==> config.mk <==
export PLATFORM = ihp-sg13g2
export DESIGN_NAME = round_timer_compare
export DESIGN_NICKNAME = d
export VERILOG_FILES = /design/src/rtl/round_timer_compare_pkg.sv /design/src/rtl/round_timer_compare_lfsr8.sv /design/src/rtl/round_timer_compare.sv
export SDC_FILE = /design/constraint.sdc
export NUM_CORES = 1
export LEC_CHECK = 0
export BUFFER_PORTS_ARGS = -buffer_cell sg13g2_buf_2
export CAP_MARGIN = 20
export CORE_ASPECT_RATIO = 0.75
export CORE_MARGIN = 22
export CORE_UTILIZATION = 45
export DETAILED_ROUTE_END_ITERATION = 10
export GPL_ROUTABILITY_DRIVEN = 0
export PLACE_DENSITY_LB_ADDON = 0.25
export SLEW_MARGIN = 40
export SYNTH_ARGS = -nofsm -noshare
export SYNTH_HDL_FRONTEND = slang
export SYNTH_SLANG_ARGS = --single-unit
==> constraint.sdc <==
create_clock -name clk -period 2.3 [get_ports clk]
set_input_delay 0.575 -clock clk [delete_from_list [all_inputs] [get_ports clk]]
set_output_delay 0.575 -clock clk [all_outputs]
set_load 0.01 [all_outputs]
==> src/rtl/round_timer_compare_pkg.sv <==
// Shared definitions for the round timer / target comparator.
//   state_t     : FSM state encoding (IDLE, RUN, EXPIRED)
//   TIME_W      : width of the round-time countdown
//   NUM_W       : width of target / switch values
//   LFSR_TAPS   : feedback tap mask for x^8+x^6+x^5+x^4+1 (bits 7,5,4,3)
//   level_mask  : target mask for a given difficulty level
package round_timer_compare_pkg;

  localparam int TIME_W = 5;
  localparam int NUM_W  = 8;

  localparam logic [NUM_W-1:0] LFSR_TAPS = 8'hB8;

  typedef enum logic [1:0] {
    IDLE    = 2'd0,
    RUN     = 2'd1,
    EXPIRED = 2'd2
  } state_t;

  // (1 << (lvl+1)) - 1, computed in 9 bits so lvl=7 yields 8'hFF.
  function automatic logic [NUM_W-1:0] level_mask(input logic [2:0] lvl);
    logic [NUM_W:0] m;
    m = (9'd1 << ({1'b0, lvl} + 4'd1)) - 9'd1;
    return m[NUM_W-1:0];
  endfunction

endpackage

==> src/rtl/round_timer_compare_lfsr8.sv <==
// 8-bit Fibonacci LFSR, free-running every clock.
//   clk  in   system clock
//   rst  in   asynchronous active-high reset, loads SEED
//   q    out  current LFSR state (never zero for a non-zero SEED)
module lfsr8
  import round_timer_compare_pkg::*;
#(
  parameter logic [7:0] SEED = 8'hA5
) (
  input  logic       clk,
  input  logic       rst,
  output logic [7:0] q
);

  logic feedback;

  assign feedback = ^(q & LFSR_TAPS);

  always_ff @(posedge clk or posedge rst) begin
    if (rst) q <= SEED;
    else     q <= {q[6:0], feedback};
  end

endmodule

==> src/rtl/round_timer_compare.sv <==
// Target generator, switch comparator and per-round countdown.
//   clk        in   system clock
//   rst        in   asynchronous active-high reset
//   set_f      in   1-cycle load/abort strobe
//   set_v      in   round time in ticks; 0 with set_f aborts the round
//   level      in   difficulty; level[2:0] selects target width
//   sw         in   player switch value
//   cmp_r      out  registered match of masked sw against target (RUN only)
//   end_f      out  round time expired, held until set_f or rst
//   target     out  current masked target
//   time_left  out  remaining ticks
module round_timer_compare
  import round_timer_compare_pkg::*;
#(
  parameter int         TICK_DIV  = 50_000_000,
  parameter logic [7:0] LFSR_SEED = 8'hA5
) (
  input  logic              clk,
  input  logic              rst,
  input  logic              set_f,
  input  logic [TIME_W-1:0] set_v,
  input  logic [7:0]        level,
  input  logic [NUM_W-1:0]  sw,
  output logic              cmp_r,
  output logic              end_f,
  output logic [NUM_W-1:0]  target,
  output logic [TIME_W-1:0] time_left
);

  localparam int PRESC_W = $clog2(TICK_DIV);
  localparam logic [PRESC_W-1:0] PRESC_LAST = PRESC_W'(TICK_DIV - 1);

  state_t              state_reg, state_next;
  logic [PRESC_W-1:0]  presc_reg, presc_next;
  logic [TIME_W-1:0]   time_left_reg, time_left_next;
  logic [NUM_W-1:0]    target_reg, target_next;
  logic [NUM_W-1:0]    mask_reg, mask_next;
  logic                end_f_reg, end_f_next;
  logic                cmp_r_reg, cmp_r_next;
  logic [NUM_W-1:0]    lfsr_q;
  logic                unused_level;

  assign unused_level = ^level[7:3];

  lfsr8 #(.SEED(LFSR_SEED)) u_lfsr (
    .clk (clk),
    .rst (rst),
    .q   (lfsr_q)
  );

  always_comb begin
    state_next     = state_reg;
    presc_next     = presc_reg;
    time_left_next = time_left_reg;
    target_next    = target_reg;
    mask_next      = mask_reg;
    end_f_next     = end_f_reg;

    if (set_f) begin
      // A strobe always wins over a pending tick wrap.
      end_f_next = 1'b0;
      if (set_v != '0) begin
        mask_next      = level_mask(level[2:0]);
        target_next    = lfsr_q & level_mask(level[2:0]);
        time_left_next = set_v;
        presc_next     = '0;
        state_next     = RUN;
      end else begin
        target_next    = '0;
        time_left_next = '0;
        state_next     = IDLE;
      end
    end else if (state_reg == RUN) begin
      if (presc_reg == PRESC_LAST) begin
        presc_next = '0;
        if (time_left_reg == TIME_W'(1)) begin
          time_left_next = '0;
          end_f_next     = 1'b1;
          state_next     = EXPIRED;
        end else begin
          time_left_next = time_left_reg - TIME_W'(1);
        end
      end else begin
        presc_next = presc_reg + PRESC_W'(1);
      end
    end

    // Requiring RUN on both sides of the edge keeps cmp_r low in the cycle
    // after an abort or expiry, not just once the FSM has settled there.
    cmp_r_next = (state_reg == RUN) && (state_next == RUN) &&
                 ((sw & mask_reg) == target_reg);
  end

  always_ff @(posedge clk or posedge rst) begin
    if (rst) begin
      state_reg     <= IDLE;
      presc_reg     <= '0;
      time_left_reg <= '0;
      target_reg    <= '0;
      mask_reg      <= '0;
      end_f_reg     <= 1'b0;
      cmp_r_reg     <= 1'b0;
    end else begin
      state_reg     <= state_next;
      presc_reg     <= presc_next;
      time_left_reg <= time_left_next;
      target_reg    <= target_next;
      mask_reg      <= mask_next;
      end_f_reg     <= end_f_next;
      cmp_r_reg     <= cmp_r_next;
    end
  end

  assign cmp_r     = cmp_r_reg;
  assign end_f     = end_f_reg;
  assign target    = target_reg;
  assign time_left = time_left_reg;

endmodule

==> metrics.log, run 1 <==
[metrics] number of failing hold endpoints at the final stage: 0
[metrics] Mapped Cells: 350
[metrics] complex-gate fraction of the synthesized area: 9.10%
[metrics] Metal2 layer wirelength in the final routing: 5170 um
[metrics] Die Footprint: 0.0244 mm2
[metrics] top metal layer carrying routed signals: Metal4
[metrics] basic-gate share of the synthesized area counting and, or, nand and nor cells: 27.9%
[metrics] max-capacitance violation count: 0
[metrics] Yosys warning count: 1
[metrics] worst min path class: register to register
[metrics] Max Clk Rate: 0.583 GHz
[metrics] total core area: 0.0122 mm2
[metrics] unrepaired setup endpoints after global routing: no
[metrics] power share of the clock group: 33.8%
[metrics] Metal3 wire length: 5110 um
[metrics] Worst path max stage delay: 0.40 ns
[metrics] clock transition at the register clock pins on the worst setup and hold paths after CTS: 0.03 ns
[metrics] hold-fix buffer count after cts: 0
[metrics] grt total ovfl: 0
[metrics] Avg WL per Cell: 24.7 um
[metrics] Initial Utilization: 46.2%
[metrics] Die X-Extent: 173 um
[metrics] Relative slew margins: 84.4%
[metrics] share of power burned in registers: 59.8%
[metrics] netlist area before placement: 0.00564 mm2
[metrics] global-route wire length before repair: 16700 um
[metrics] Total Nets Final: 442
[metrics] Die Span Y: 141 um
[metrics] average cell area after synthesis: 16.1 um2
[metrics] Power Dens Cells: 375 mW/mm2
[metrics] number of buffers added for setup after CTS: 0
[metrics] placed wire-length estimate after detailed placement: 8060 um
[metrics] Cell Chain, Critical Path: nand4_1, nor4_1, nand4_1, mux2_1, a21o_1
[metrics] commonest register cell after synthesis: sg13g2_dfrbpq_1
[metrics] combined global-route utilization of all metal layers: 5.98%
[metrics] total clock buffers created by CTS: 17
[metrics] number of placed I/O pins: 39
[metrics] pin count of the biggest net entering global routing: 17
[metrics] Avg Vias per Cell: 6.27
[metrics] count of input and output buffers: 33
[metrics] post-route antenna net violation count: 0
[metrics] Yosys cell types: 29
[metrics] worst skew pair latency: 0.33 ns
[metrics] sink count of the clock tree: 59
[metrics] Peak VDD IR: 3.51 mV
[metrics] run status: finished, violations left
[metrics] drt pass-1 iters: 4
[metrics] largest family of logic cells by synthesized area: simple AND/OR/NAND/NOR gates
[metrics] initial antenna violation count: 0
[metrics] share of the synthesized netlist area taken by xor and xnor gates: 5.15%
[metrics] violations in the final reports: fanout limit
[metrics] leakage power figure: 394 nW
[metrics] Crit path top cell by count: sg13g2_nand4_1
[metrics] Largest register FFs: 26
[metrics] Layout Skew: 0.00671 ns
[metrics] crit path DAT: 1.93 ns
[metrics] Internal Pwr Total: 2.02 mW
[metrics] cell type of the slowest stage on the worst timing path: sg13g2_nand4_1
[metrics] number of well taps: 0
[metrics] row count: 25
[metrics] CP Launch Type: register
[metrics] number of violations reported at the end of detailed-routing iteration 0: 159
[metrics] post-route total power: 2.43 mW
[metrics] multiplexer share of the synthesized area: 1.61%
[metrics] crit end category: register
[metrics] number of fill cells in the layout: 676
[metrics] Synth Net Count: 374
[metrics] post-layout minimum cycle time: 1.71 ns
[metrics] number of max-fanout violations in the final report: 1
[metrics] Worst Path Max Fanout: 8
[metrics] fraction of layout cells with a size suffix above 1: 12.8%
[metrics] switching share of power: 16.9%
[metrics] TritonCTS clock tree: built
[metrics] Comb pwr share: 6.4%
[metrics] share of synthesized area occupied by flip-flops and latches: 51.3%
[metrics] antenna diode count: 0
[metrics] final critical-path share of the clock period: 74.6%
[metrics] data required time of the worst path: 2.51 ns
[metrics] H-tree levels: 4
[metrics] DR DRC count: 0
[metrics] total net switching power: 0.409 mW
[metrics] measured slew at the worst slew-check pin: 0.390 ns
[metrics] clk buf depth: 2
[metrics] Sum Neg Setup Slack: 0 ns
[metrics] final routed wirelength across all metal layers: 10400 um
[metrics] post-cts sizing count: 0
[metrics] count of vias placed by the detailed router: 2640
[metrics] root buffer selected by CTS: sg13g2_buf_4
[metrics] DR WL Metal4: 126 um
[metrics] number of global-route vias before repair: 2740
[metrics] classification of the worst setup path: register to register
[metrics] setup violators final: 0
[metrics] flops & latches, synth: 59
[metrics] Slew Viols, Final: 0
[metrics] post-synthesis to final-layout area growth: 14.8%
synthesized netlist by cell type (7+ instances only):
master | instances | area [um2]
sg13g2_o21ai_1 | 27 | 245
sg13g2_a22oi_1 | 10 | 108
sg13g2_nand4_1 | 23 | 250
sg13g2_buf_1 | 15 | 109
sg13g2_nor3_1 | 10 | 90.7
sg13g2_xnor2_1 | 8 | 116
sg13g2_nand3_1 | 27 | 245
sg13g2_inv_1 | 28 | 152
sg13g2_xor2_1 | 12 | 174
sg13g2_nand2b_1 | 7 | 63.5
sg13g2_dfrbpq_1 | 59 | 2890
sg13g2_nand2_1 | 35 | 254
sg13g2_a21oi_1 | 9 | 81.6
sg13g2_nor2_1 | 25 | 181
path summary, 6_finish.rpt:
| check | endpoint | startpoint | depth (start not counted) | slack [ns] |
|---|---|---|---|---|
| hold / removal | u_lfsr.q[7]$_DFF_PP1_ | u_lfsr.q[6]$_DFF_PP0_ | 1 | 0.24 |
| hold reg to reg | u_lfsr.q[7]$_DFF_PP1_ | u_lfsr.q[6]$_DFF_PP0_ | 1 | 0.24 |
| max in group asynchronous | state_reg[0]$_DFF_PP0_ | rst | 4 | 1.19 |
| min in group asynchronous | mask_reg[4]$_DFFE_PP0P_ | rst | 2 | 0.58 |
| setup reg to reg | time_left[1]$_DFFE_PP0P_ | presc_reg[1]$_DFFE_PP0P_ | 5 | 0.59 |
| setup / recovery | time_left[1]$_DFFE_PP0P_ | presc_reg[1]$_DFFE_PP0P_ | 5 | 0.59 |
power by group through the flow:
stage	combinational (mW)	clock, mW	sequential (mW)
finish	0.156	0.820	1.45
global route	0.173	0.876	1.45
CTS	0.157	0.837	1.45
detailed placement	0.156	0	1.46
global placement	0.153	0	1.46
floorplan	0.0940	0	1.46
layout make-up:
cell class / instances / area, um2 / share of cell area (%)
Sequential cell: 59 / 2890 / 44.7
Inverter: 28 / 152 / 2.36
Clock buffer: 17 / 392 / 6.06
Timing Repair Buffer: 66 / 541 / 8.36
Multi-Input combinational cell: 246 / 2470 / 38.1
Clock inverter: 5 / 27.2 / 0.421
cell usage in the layout (no fill, tap or decap):
master	n
sg13g2_a21o_1	5
sg13g2_a21oi_1	9
sg13g2_a21oi_2	1
sg13g2_a22oi_1	10
sg13g2_and2_1	6
sg13g2_and3_1	4
sg13g2_and4_1	3
sg13g2_buf_1	32
sg13g2_buf_2	34
sg13g2_buf_4	1
sg13g2_buf_8	16
sg13g2_dfrbpq_1	59
sg13g2_inv_1	33
sg13g2_mux2_1	5
sg13g2_nand2_1	35
sg13g2_nand2b_1	7
sg13g2_nand3_1	27
sg13g2_nand3b_1	4
sg13g2_nand4_1	23
sg13g2_nor2_1	25
sg13g2_nor2b_1	6
sg13g2_nor3_1	10
sg13g2_nor4_1	6
sg13g2_nor4_2	1
sg13g2_o21ai_1	27
sg13g2_or2_1	4
sg13g2_or3_1	3
sg13g2_or3_2	1
sg13g2_or4_1	4
sg13g2_xnor2_1	8
sg13g2_xor2_1	12
per-layer routing:
| layer | track usage (%) | vias to the layer above |
|---|---|---|
| Metal5 | 0 | - |
| Metal4 | 0.0190 | 0 |
| Metal1 | - | 1408 |
| Metal3 | 10.6 | 32 |
| Metal2 | 13.7 | 1200 |
worst max-delay path: cells and delay by family (launching register included):
kind             cells  cell delay, ns
AND/OR/NAND/NOR      3            1.03
multiplexers         1            0.21
AO/OA/AOI/OAI        1            0.10
flip-flops           1            0.25
cell families (layout without fill, tap and decap cells):
kind of cell	count (synthesis)	in the layout
compound gates	52	52
mux	5	5
xor+xnor	20	20
buf+inv	45	116
simple gates	169	169
flops	59	59
per-stage QoR:
stage,utilization (%),cells,setup slack (ns),hold slack (ns),cell area (um2)
final,53.0,421,0.585,0.239,6470
after global routing,53.0,421,0.426,0.254,6470
after CTS,53.0,421,0.599,0.240,6470
after detailed placement,49.6,399,0.571,0.231,6050
after global placement,49.6,399,0.613,0.229,6050
after floorplan,-,350,0.482,0.212,5640
Note: power is estimated with default switching activity, not from simulation.
==> run 2, diff against run 1 <==
- ABC_AREA: default -> 1
- clock period: 2.3 -> 1.71 ns (I/O delays scaled with it)
==> run 2 against run 1 <==
  * The run still ends with fanout limit unresolved
  * Global-route usage fell by 0.45 points
  * Register-to-register slack got worse by 0.35 ns
  * First-iteration DRC count fell by 23%
  * Non-clock buffer count fell by 8
  * Cell count fell by 1.9%
  * Synthesized cell count fell by 2.6%
  * Wire length fell by 14%
  * Synthesized area fell by 6.9%
  * Clock power rose by 35%
  * Critical path type unchanged
  * Largest power group unchanged
==> metrics.log, run 2 <==
[metrics] final critical-path share of the clock period: 86.5% (+12 points)
[metrics] grt total ovfl: 0 (unchanged)
[metrics] number of global-route vias before repair: 2489 (-9.2%)
[metrics] cell with the most instances after synthesis: sg13g2_nand2_1
[metrics] root buffer selected by CTS: sg13g2_buf_4
[metrics] Max Clk Rate: 0.676 GHz (+16%)
[metrics] Peak VDD IR: 12.6 mV (+260%)
[metrics] sink count of the clock tree: 59 (unchanged)
[metrics] number of buffers added for setup after CTS: 0 (unchanged)
[metrics] setup violators final: 0 (unchanged)
[metrics] minimum hold slack: 0.242 ns (+0.00293 ns)
[metrics] classification of the worst setup path: register to register
[metrics] worst slack at placement: 0.143 ns (-0.428 ns)
[metrics] final non-filler cell area: 0.00610 mm2 (-5.7%)
[metrics] cell count of the worst hold path: 0 (-1)
[metrics] CP Launch Type: register
[metrics] number of violations reported at the end of detailed-routing iteration 0: 123 (-23%)
[metrics] area taken by flip-flops and latches: 0.00289 mm2 (unchanged)
[metrics] sink of the worst hold path: u_lfsr.q[4]$_DFF_PP0_
[metrics] measured slew at the worst slew-check pin: 0.324 ns (-0.0660 ns)
[metrics] H-tree levels: 4 (unchanged)
[metrics] clock transition at the register clock pins on the worst setup and hold paths after CTS: 0.03 ns (about the same)
[metrics] crit end category: register
[metrics] PnR worst setup slack: 0.232 ns (-0.353 ns)
[metrics] average cell area after synthesis: 15.4 um2 (-4.4%)
[metrics] biggest area consumer among synthesized cells: sg13g2_dfrbpq_1
[metrics] most common cell after layout, fill and taps aside: sg13g2_nand2_1
[metrics] main area contributors after synthesis: sg13g2_dfrbpq_1 (55%), sg13g2_nand2_1 (8.4%), sg13g2_o21ai_1 (6.2%), sg13g2_inv_1 (5.3%), sg13g2_nor2_1 (3.7%)
[metrics] post-synthesis to final-layout area growth: 16.2%
[metrics] Slew Viols, Final: 0 (unchanged)
[metrics] leakage power figure: 358 nW (-9.2%)
[metrics] worst r2r path cells: 10 (+5)
[metrics] Relative slew margins: 87.1% (+2.6 points)
[metrics] origin of the worst min-delay path: u_lfsr.q[3]$_DFF_PP0_
[metrics] crit path DAT: 1.69 ns (-0.24 ns)
[metrics] post-cts sizing count: 0 (unchanged)
[metrics] placed wire-length estimate after detailed placement: 7010 um (-13%)
[metrics] delay-heaviest family, CP: simple AND/OR/NAND/NOR gates
[metrics] global-route wire length before repair: 14500 um (-13%)
[metrics] TritonCTS clock tree: built
[metrics] unrepaired setup endpoints after global routing: no
[metrics] Layout Skew: 0.00595 ns (-0.000754 ns)
[metrics] Sum Neg Setup Slack: 0 ns (unchanged)
[metrics] total core area: 0.0113 mm2 (-7.6%)
[metrics] DR DRC count: 0 (unchanged)
[metrics] Cell Chain, Critical Path: nand2_2, nor2_2, nand2_2, nor2_2, nand4_1, buf_1, nor3_2, nand3_1, nand2b_1, nor2b_1
[metrics] fraction of layout cells with a size suffix above 1: 16.2% (+3.4 points)
[metrics] Die Span Y: 138 um (-2.4%)
[metrics] data required time of the worst path: 1.92 ns (-0.59 ns)
[metrics] total clock buffers created by CTS: 17 (unchanged)
[metrics] reg2reg start: presc_reg[0]$_DFFE_PP0P_
[metrics] reg-to-reg setup timing slack: 0.23 ns (-0.35 ns)
[metrics] Core Util, Final: 54.1% (+1.0 points)
[metrics] count of vias placed by the detailed router: 2381 (-9.8%)
[metrics] count of input and output buffers: 33 (unchanged)
[metrics] number of fill cells in the layout: 628 (-7.1%)
[metrics] worst skew pair latency: 0.33 ns (about the same)
[metrics] netlist area before placement: 0.00525 mm2 (-6.9%)
[metrics] violations in the final reports: fanout limit
[metrics] number of well taps: 0 (unchanged)
[metrics] number of placed I/O pins: 39 (unchanged)
[metrics] Worst path max stage delay: 0.30 ns (-0.10 ns)
[metrics] Synth Net Count: 365 (-2.4%)
[metrics] combined global-route utilization of all metal layers: 5.53% (-0.45 points)
[metrics] run status: finished, violations left
[metrics] initial antenna violation count: 0 (unchanged)
[metrics] Avg WL per Cell: 21.8 um (-12%)
[metrics] post-route antenna net violation count: 0 (unchanged)
[metrics] clk buf depth: 2 (unchanged)
[metrics] drt pass-1 iters: 4 (unchanged)
[metrics] max-capacitance violation count: 0 (unchanged)
[metrics] Mapped Cells: 341 (-2.6%)
[metrics] final routed wirelength across all metal layers: 8980 um (-14%)
[metrics] share of synthesized area occupied by flip-flops and latches: 55.1% (+3.8 points)
[metrics] Die X-Extent: 169 um (-2.6%)
[metrics] number of failing hold endpoints at the final stage: 0 (unchanged)
[metrics] Initial Utilization: 46.5% (+0.34 points)
[metrics] critical register-to-register path endpoint: presc_reg[22]$_DFFE_PP0P_
[metrics] Total Nets Final: 434 (-1.8%)
[metrics] post-layout minimum cycle time: 1.48 ns (-0.237 ns)
[metrics] antenna diode count: 0 (unchanged)
[metrics] Largest register FFs: 26 (unchanged)
[metrics] buffers and inverters on the worst path: 1 (+1)
[metrics] Worst Path Max Fanout: 6 (-2)
[metrics] Yosys warning count: 1 (unchanged)
[metrics] multi-input logic area: 0.00199 mm2 (-19%)
[metrics] Die Footprint: 0.0232 mm2 (-5.0%)
[metrics] hold-fix buffer count after cts: 0 (unchanged)
[metrics] worst min path class: register to register
[metrics] most used cells in the layout excluding fill and tap cells: sg13g2_nand2_1 (61), sg13g2_dfrbpq_1 (59), sg13g2_inv_1 (56)
[metrics] post-synth top area share: 55.1% (+3.8 points)
[metrics] number of max-fanout violations in the final report: 1 (unchanged)
[metrics] total cell area at the placement stage: 0.00568 mm2 (-6.1%)
[metrics] Yosys cell types: 28 (-3.4%)
[metrics] commonest cells in the netlist: sg13g2_nand2_1 (61), sg13g2_dfrbpq_1 (59), sg13g2_inv_1 (51)
[metrics] cell type of the slowest stage on the worst timing path: sg13g2_nand4_1
[metrics] Avg Vias per Cell: 5.77 (-8.1%)
[metrics] commonest register cell after synthesis: sg13g2_dfrbpq_1
[metrics] Power Dens Cells: 541 mW/mm2 (+44%)
[metrics] row count: 24 (-4.0%)
[metrics] pin count of the biggest net entering global routing: 17 (unchanged)
[metrics] flops & latches, synth: 59 (unchanged)
[run 2: changes by cell type in the layout (fill, tap and decap cells not counted), sizes merged, moves of 8 or more]
cell | before | now
o21ai | 27 | 36
xor2 | 12 | 3
nand3 | 27 | 12
inv | 33 | 57
nand4 | 23 | 5
buf | 83 | 75
nand2 | 35 | 66
a21oi | 10 | 19
a22oi | 10 | 2
[run 2: report_power, final]
| part | total [mW] | switching [mW] | internal [mW] |
|---|---|---|---|
| Sequential | 1.97 | 0.0447 | 1.93 |
| Clock | 1.11 | 0.394 | 0.711 |
| Combinational | 0.225 | 0.131 | 0.0939 |
| Total | 3.30 | 0.570 | 2.73 |
[run 2: logic make-up after synthesis]
group | count (synthesis) | share of synthesized area (%)
compound gates | 63 | 11.5
xor+xnor | 8 | 2.21
buf+inv | 60 | 6.95
flops | 59 | 55.1
simple gates | 151 | 24.3
[run 2: final cells by class]
class / count / area share (%)
timing repair buffer: 58 / 8.36
inverter: 52 / 4.67
sequential: 59 / 47.4
clock buffer: 17 / 6.43
clock inverter: 5 / 0.446
multi-input combinational: 222 / 32.7
[run 2: worst max path at each step]
| stage | start | endpoint | slack, ns | cells past startpoint |
|---|---|---|---|---|
| 2_1_floorplan | rst | cmp_r$_DFF_PP0_ | 0.04 | 1 |
| 3_3_place_gp | set_v[1] | presc_reg[22]$_DFFE_PP0P_ | 0.16 | 10 |
| 3_5_place_dp | set_v[1] | presc_reg[22]$_DFFE_PP0P_ | 0.14 | 10 |
| 4_1_cts | presc_reg[0]$_DFFE_PP0P_ | presc_reg[22]$_DFFE_PP0P_ | 0.25 | 10 |
| 5_1_grt | presc_reg[0]$_DFFE_PP0P_ | presc_reg[25]$_DFFE_PP0P_ | 0.10 | 9 |
| 6_report | presc_reg[0]$_DFFE_PP0P_ | presc_reg[22]$_DFFE_PP0P_ | 0.23 | 10 |
[run 2: per-stage QoR]
| stage | cells | total power [mW] |
|---|---|---|
| CTS | 413 | 3.32 |
| global placement | 391 | 2.21 |
| floorplan | 341 | 2.12 |
| detailed placement | 391 | 2.21 |
| finish | 413 | 3.30 |
| global route | 413 | 3.41 |
[run 2: metal layers]
metal	wire, um	track usage [%]
Metal5	0	0
Metal4	48	0
Metal2	4340	12.2
Metal3	4590	10.1
==> run 3, diff against run 2 <==
- CORE_UTILIZATION: 45 -> 35
==> run 3 against run 2 <==
  * The flow still finishes with violations (fanout limit)
  * Sequential power about the same
  * Wire length is 6.9% higher
  * Highest routed layer unchanged
  * Combinational power barely moved
  * Die area up 20%
  * Clock skew grew 0.0060 ns
  * Via count down 0.17%
  * Clock power grew 74%
  * Largest cell class unchanged
  * Setup slack improved by 0.084 ns
  * Critical path type unchanged
  * Sequential share of layout area decreased by 2.4 points
==> metrics.log, run 3 (same netlist as run 2, synthesis figures left out) <==
[metrics] initial antenna violation count: 0 (unchanged)
[metrics] clk buf depth: 2 (unchanged)
[metrics] Peak VDD IR: 7.97 mV (-37%)
[metrics] Sum Neg Setup Slack: 0 ns (unchanged)
[metrics] buffers and inverters on the worst path: 1 (unchanged)
[metrics] root buffer selected by CTS: sg13g2_buf_8
[metrics] placed wire-length estimate after detailed placement: 7440 um (+6.2%)
[metrics] total core area: 0.0144 mm2 (+28%)
[metrics] setup violators final: 0 (unchanged)
[metrics] most used cells in the layout excluding fill and tap cells: sg13g2_nand2_1 (61), sg13g2_dfrbpq_1 (59), sg13g2_inv_1 (56)
[metrics] Power Dens Cells: 642 mW/mm2 (+19%)
[metrics] row count: 27 (+13%)
[metrics] Die Footprint: 0.0278 mm2 (+20%)
[metrics] number of placed I/O pins: 39 (unchanged)
[metrics] classification of the worst setup path: register to register
[metrics] measured slew at the worst slew-check pin: 0.253 ns (-0.0716 ns)
[metrics] sink count of the clock tree: 59 (unchanged)
[metrics] data required time of the worst path: 1.87 ns (-0.05 ns)
[metrics] worst skew pair latency: 0.29 ns (-0.04 ns)
[metrics] count of vias placed by the detailed router: 2377 (-0.17%)
[metrics] Initial Utilization: 36.4% (-10 points)
[metrics] final critical-path share of the clock period: 81.5% (-4.9 points)
[metrics] power share of the clock group: 46.8% (+13 points)
[metrics] antenna diode count: 0 (unchanged)
[metrics] post-route antenna net violation count: 0 (unchanged)
[metrics] number of buffers added for setup after CTS: 0 (unchanged)
[metrics] Die X-Extent: 185 um (+9.9%)
[metrics] Avg WL per Cell: 23.3 um (+7.2%)
[metrics] number of violations reported at the end of detailed-routing iteration 0: 101 (-18%)
[metrics] Worst Path Max Fanout: 7 (+1)
[metrics] crit end category: register
[metrics] sink of the worst hold path: u_lfsr.q[4]$_DFF_PP0_
[metrics] total clock buffers created by CTS: 17 (unchanged)
[metrics] final routed wirelength across all metal layers: 9600 um (+6.9%)
[metrics] TritonCTS clock tree: built
[metrics] post-layout minimum cycle time: 1.39 ns (-0.0840 ns)
[metrics] H-tree levels: 4 (unchanged)
[metrics] delay-heaviest family, CP: simple AND/OR/NAND/NOR gates
[metrics] grt total ovfl: 0 (unchanged)
[metrics] origin of the worst min-delay path: u_lfsr.q[3]$_DFF_PP0_
[metrics] Largest register FFs: 26 (unchanged)
[metrics] count of input and output buffers: 33 (unchanged)
[metrics] Die Span Y: 150 um (+9.1%)
[metrics] number of well taps: 0 (unchanged)
[metrics] number of global-route vias before repair: 2638 (+6.0%)
[metrics] fraction of layout cells with a size suffix above 1: 15.8% (-0.45 points)
[metrics] Max Clk Rate: 0.717 GHz (+6.0%)
[metrics] unrepaired setup endpoints after global routing: no
[metrics] total net switching power: 0.704 mW (+24%)
[metrics] reg-to-reg setup timing slack: 0.32 ns (+0.08 ns)
[metrics] Slew Viols, Final: 0 (unchanged)
[metrics] DR DRC count: 0 (unchanged)
[metrics] global-route wire length before repair: 15400 um (+6.0%)
[metrics] Layout Skew: 0.0120 ns (+0.00604 ns)
[metrics] reg2reg start: presc_reg[0]$_DFFE_PP0P_
[metrics] Crit. Startpoint: presc_reg[0]$_DFFE_PP0P_
[metrics] pin count of the biggest net entering global routing: 17 (unchanged)
[metrics] switching share of power: 17.1% (-0.21 points)
[metrics] cell count of the worst hold path: 0 (unchanged)
[metrics] violations in the final reports: fanout limit
[metrics] Cell Chain, Critical Path: nand2_2, nor2_2, nand2_2, nor2_2, nand4_1, buf_1, nor2_1, nand2_2, nor2_1, nor2_1, o21ai_1
[metrics] clock transition at the register clock pins on the worst setup and hold paths after CTS: 0.03 ns (about the same)
[metrics] run status: finished, violations left
[metrics] post-synthesis to final-layout area growth: 22.4%
[metrics] Avg Vias per Cell: 5.77 (about the same)
[metrics] post-cts sizing count: 0 (unchanged)
[metrics] leakage power figure: 542 nW (+51%)
[metrics] critical register-to-register path endpoint: presc_reg[23]$_DFFE_PP0P_
[metrics] number of max-fanout violations in the final report: 1 (unchanged)
[metrics] Relative slew margins: 89.9% (+2.9 points)
[metrics] most common cell after layout, fill and taps aside: sg13g2_nand2_1
[metrics] number of failing hold endpoints at the final stage: 0 (unchanged)
[metrics] Comb pwr share: 5.4% (-1.4 points)
[metrics] drt pass-1 iters: 6 (+2)
[metrics] crit path DAT: 1.55 ns (-0.14 ns)
[metrics] worst r2r path cells: 11 (+1)
[metrics] worst min path class: register to register
[metrics] CP Launch Type: register
[metrics] Core Util, Final: 44.6% (-9.5 points)
[metrics] Internal Pwr Total: 3.42 mW (+25%)
[metrics] Worst path max stage delay: 0.22 ns (-0.08 ns)
[metrics] share of power burned in registers: 47.8% (-12 points)
[metrics] max-capacitance violation count: 0 (unchanged)
[metrics] combined global-route utilization of all metal layers: 4.97% (-0.56 points)
[metrics] Total Nets Final: 433 (-0.23%)
[metrics] cell type of the slowest stage on the worst timing path: sg13g2_dfrbpq_1
[metrics] hold-fix buffer count after cts: 0 (unchanged)
==> run 3: cell count changes in the layout (fill, tap and decap cells not counted), sizes merged <==
cell	before	now
buf	75	74
==> run 3: stage by stage <==
stage	instances	instance area, um2	setup WS [ns]	total power, mW	hold WS, ns
2_1_floorplan	341	5250	0.0398	2.12	0.212
3_3_place_gp	390	5650	0.267	2.21	0.223
3_5_place_dp	390	5650	0.246	2.21	0.220
4_1_cts	412	6420	0.252	4.16	0.233
5_1_grt	412	6420	0.0995	4.26	0.239
6_report	412	6420	0.316	4.13	0.230
==> run 3: power by group through the flow <==
| stage | sequential (mW) | combinational (mW) | clock, mW |
|---|---|---|---|
| 3_3_place_gp | 1.99 | 0.223 | 0 |
| 2_1_floorplan | 1.99 | 0.133 | 0 |
| 3_5_place_dp | 1.99 | 0.227 | 0 |
| 5_1_grt | 1.98 | 0.252 | 2.03 |
| 6_report | 1.97 | 0.223 | 1.93 |
| 4_1_cts | 1.97 | 0.228 | 1.96 |
==> run 3: how the worst max path moves through the flow <==
stage	endpoint	slack [ns]	cells after the start
4_1_cts	presc_reg[14]$_DFFE_PP0P_	0.25	9
5_1_grt	presc_reg[7]$_DFFE_PP0P_	0.1	9
2_1_floorplan	cmp_r$_DFF_PP0_	0.04	1
6_report	presc_reg[23]$_DFFE_PP0P_	0.32	11
3_5_place_dp	presc_reg[22]$_DFFE_PP0P_	0.25	9
3_3_place_gp	presc_reg[17]$_DFFE_PP0P_	0.27	9
==> run 3: routing by layer <==
| layer | routed length [um] | track usage [%] | vias up |
|---|---|---|---|
| Metal1 | - | - | 1293 |
| Metal2 | 4500 | 10.3 | 1075 |
| Metal3 | 5070 | 9.64 | 9 |
| Metal4 | 29 | 0 | 0 |
| Metal5 | 0 | 0 | - |
==> run 3: cell type report <==
class	instances	area, um2
multi-input cells	222	1990
fillers	855	7980
repair buffers	57	479
clock inverters	5	27.2
flip-flops and latches	59	2890
inverters	52	285
clock buffers	17	749
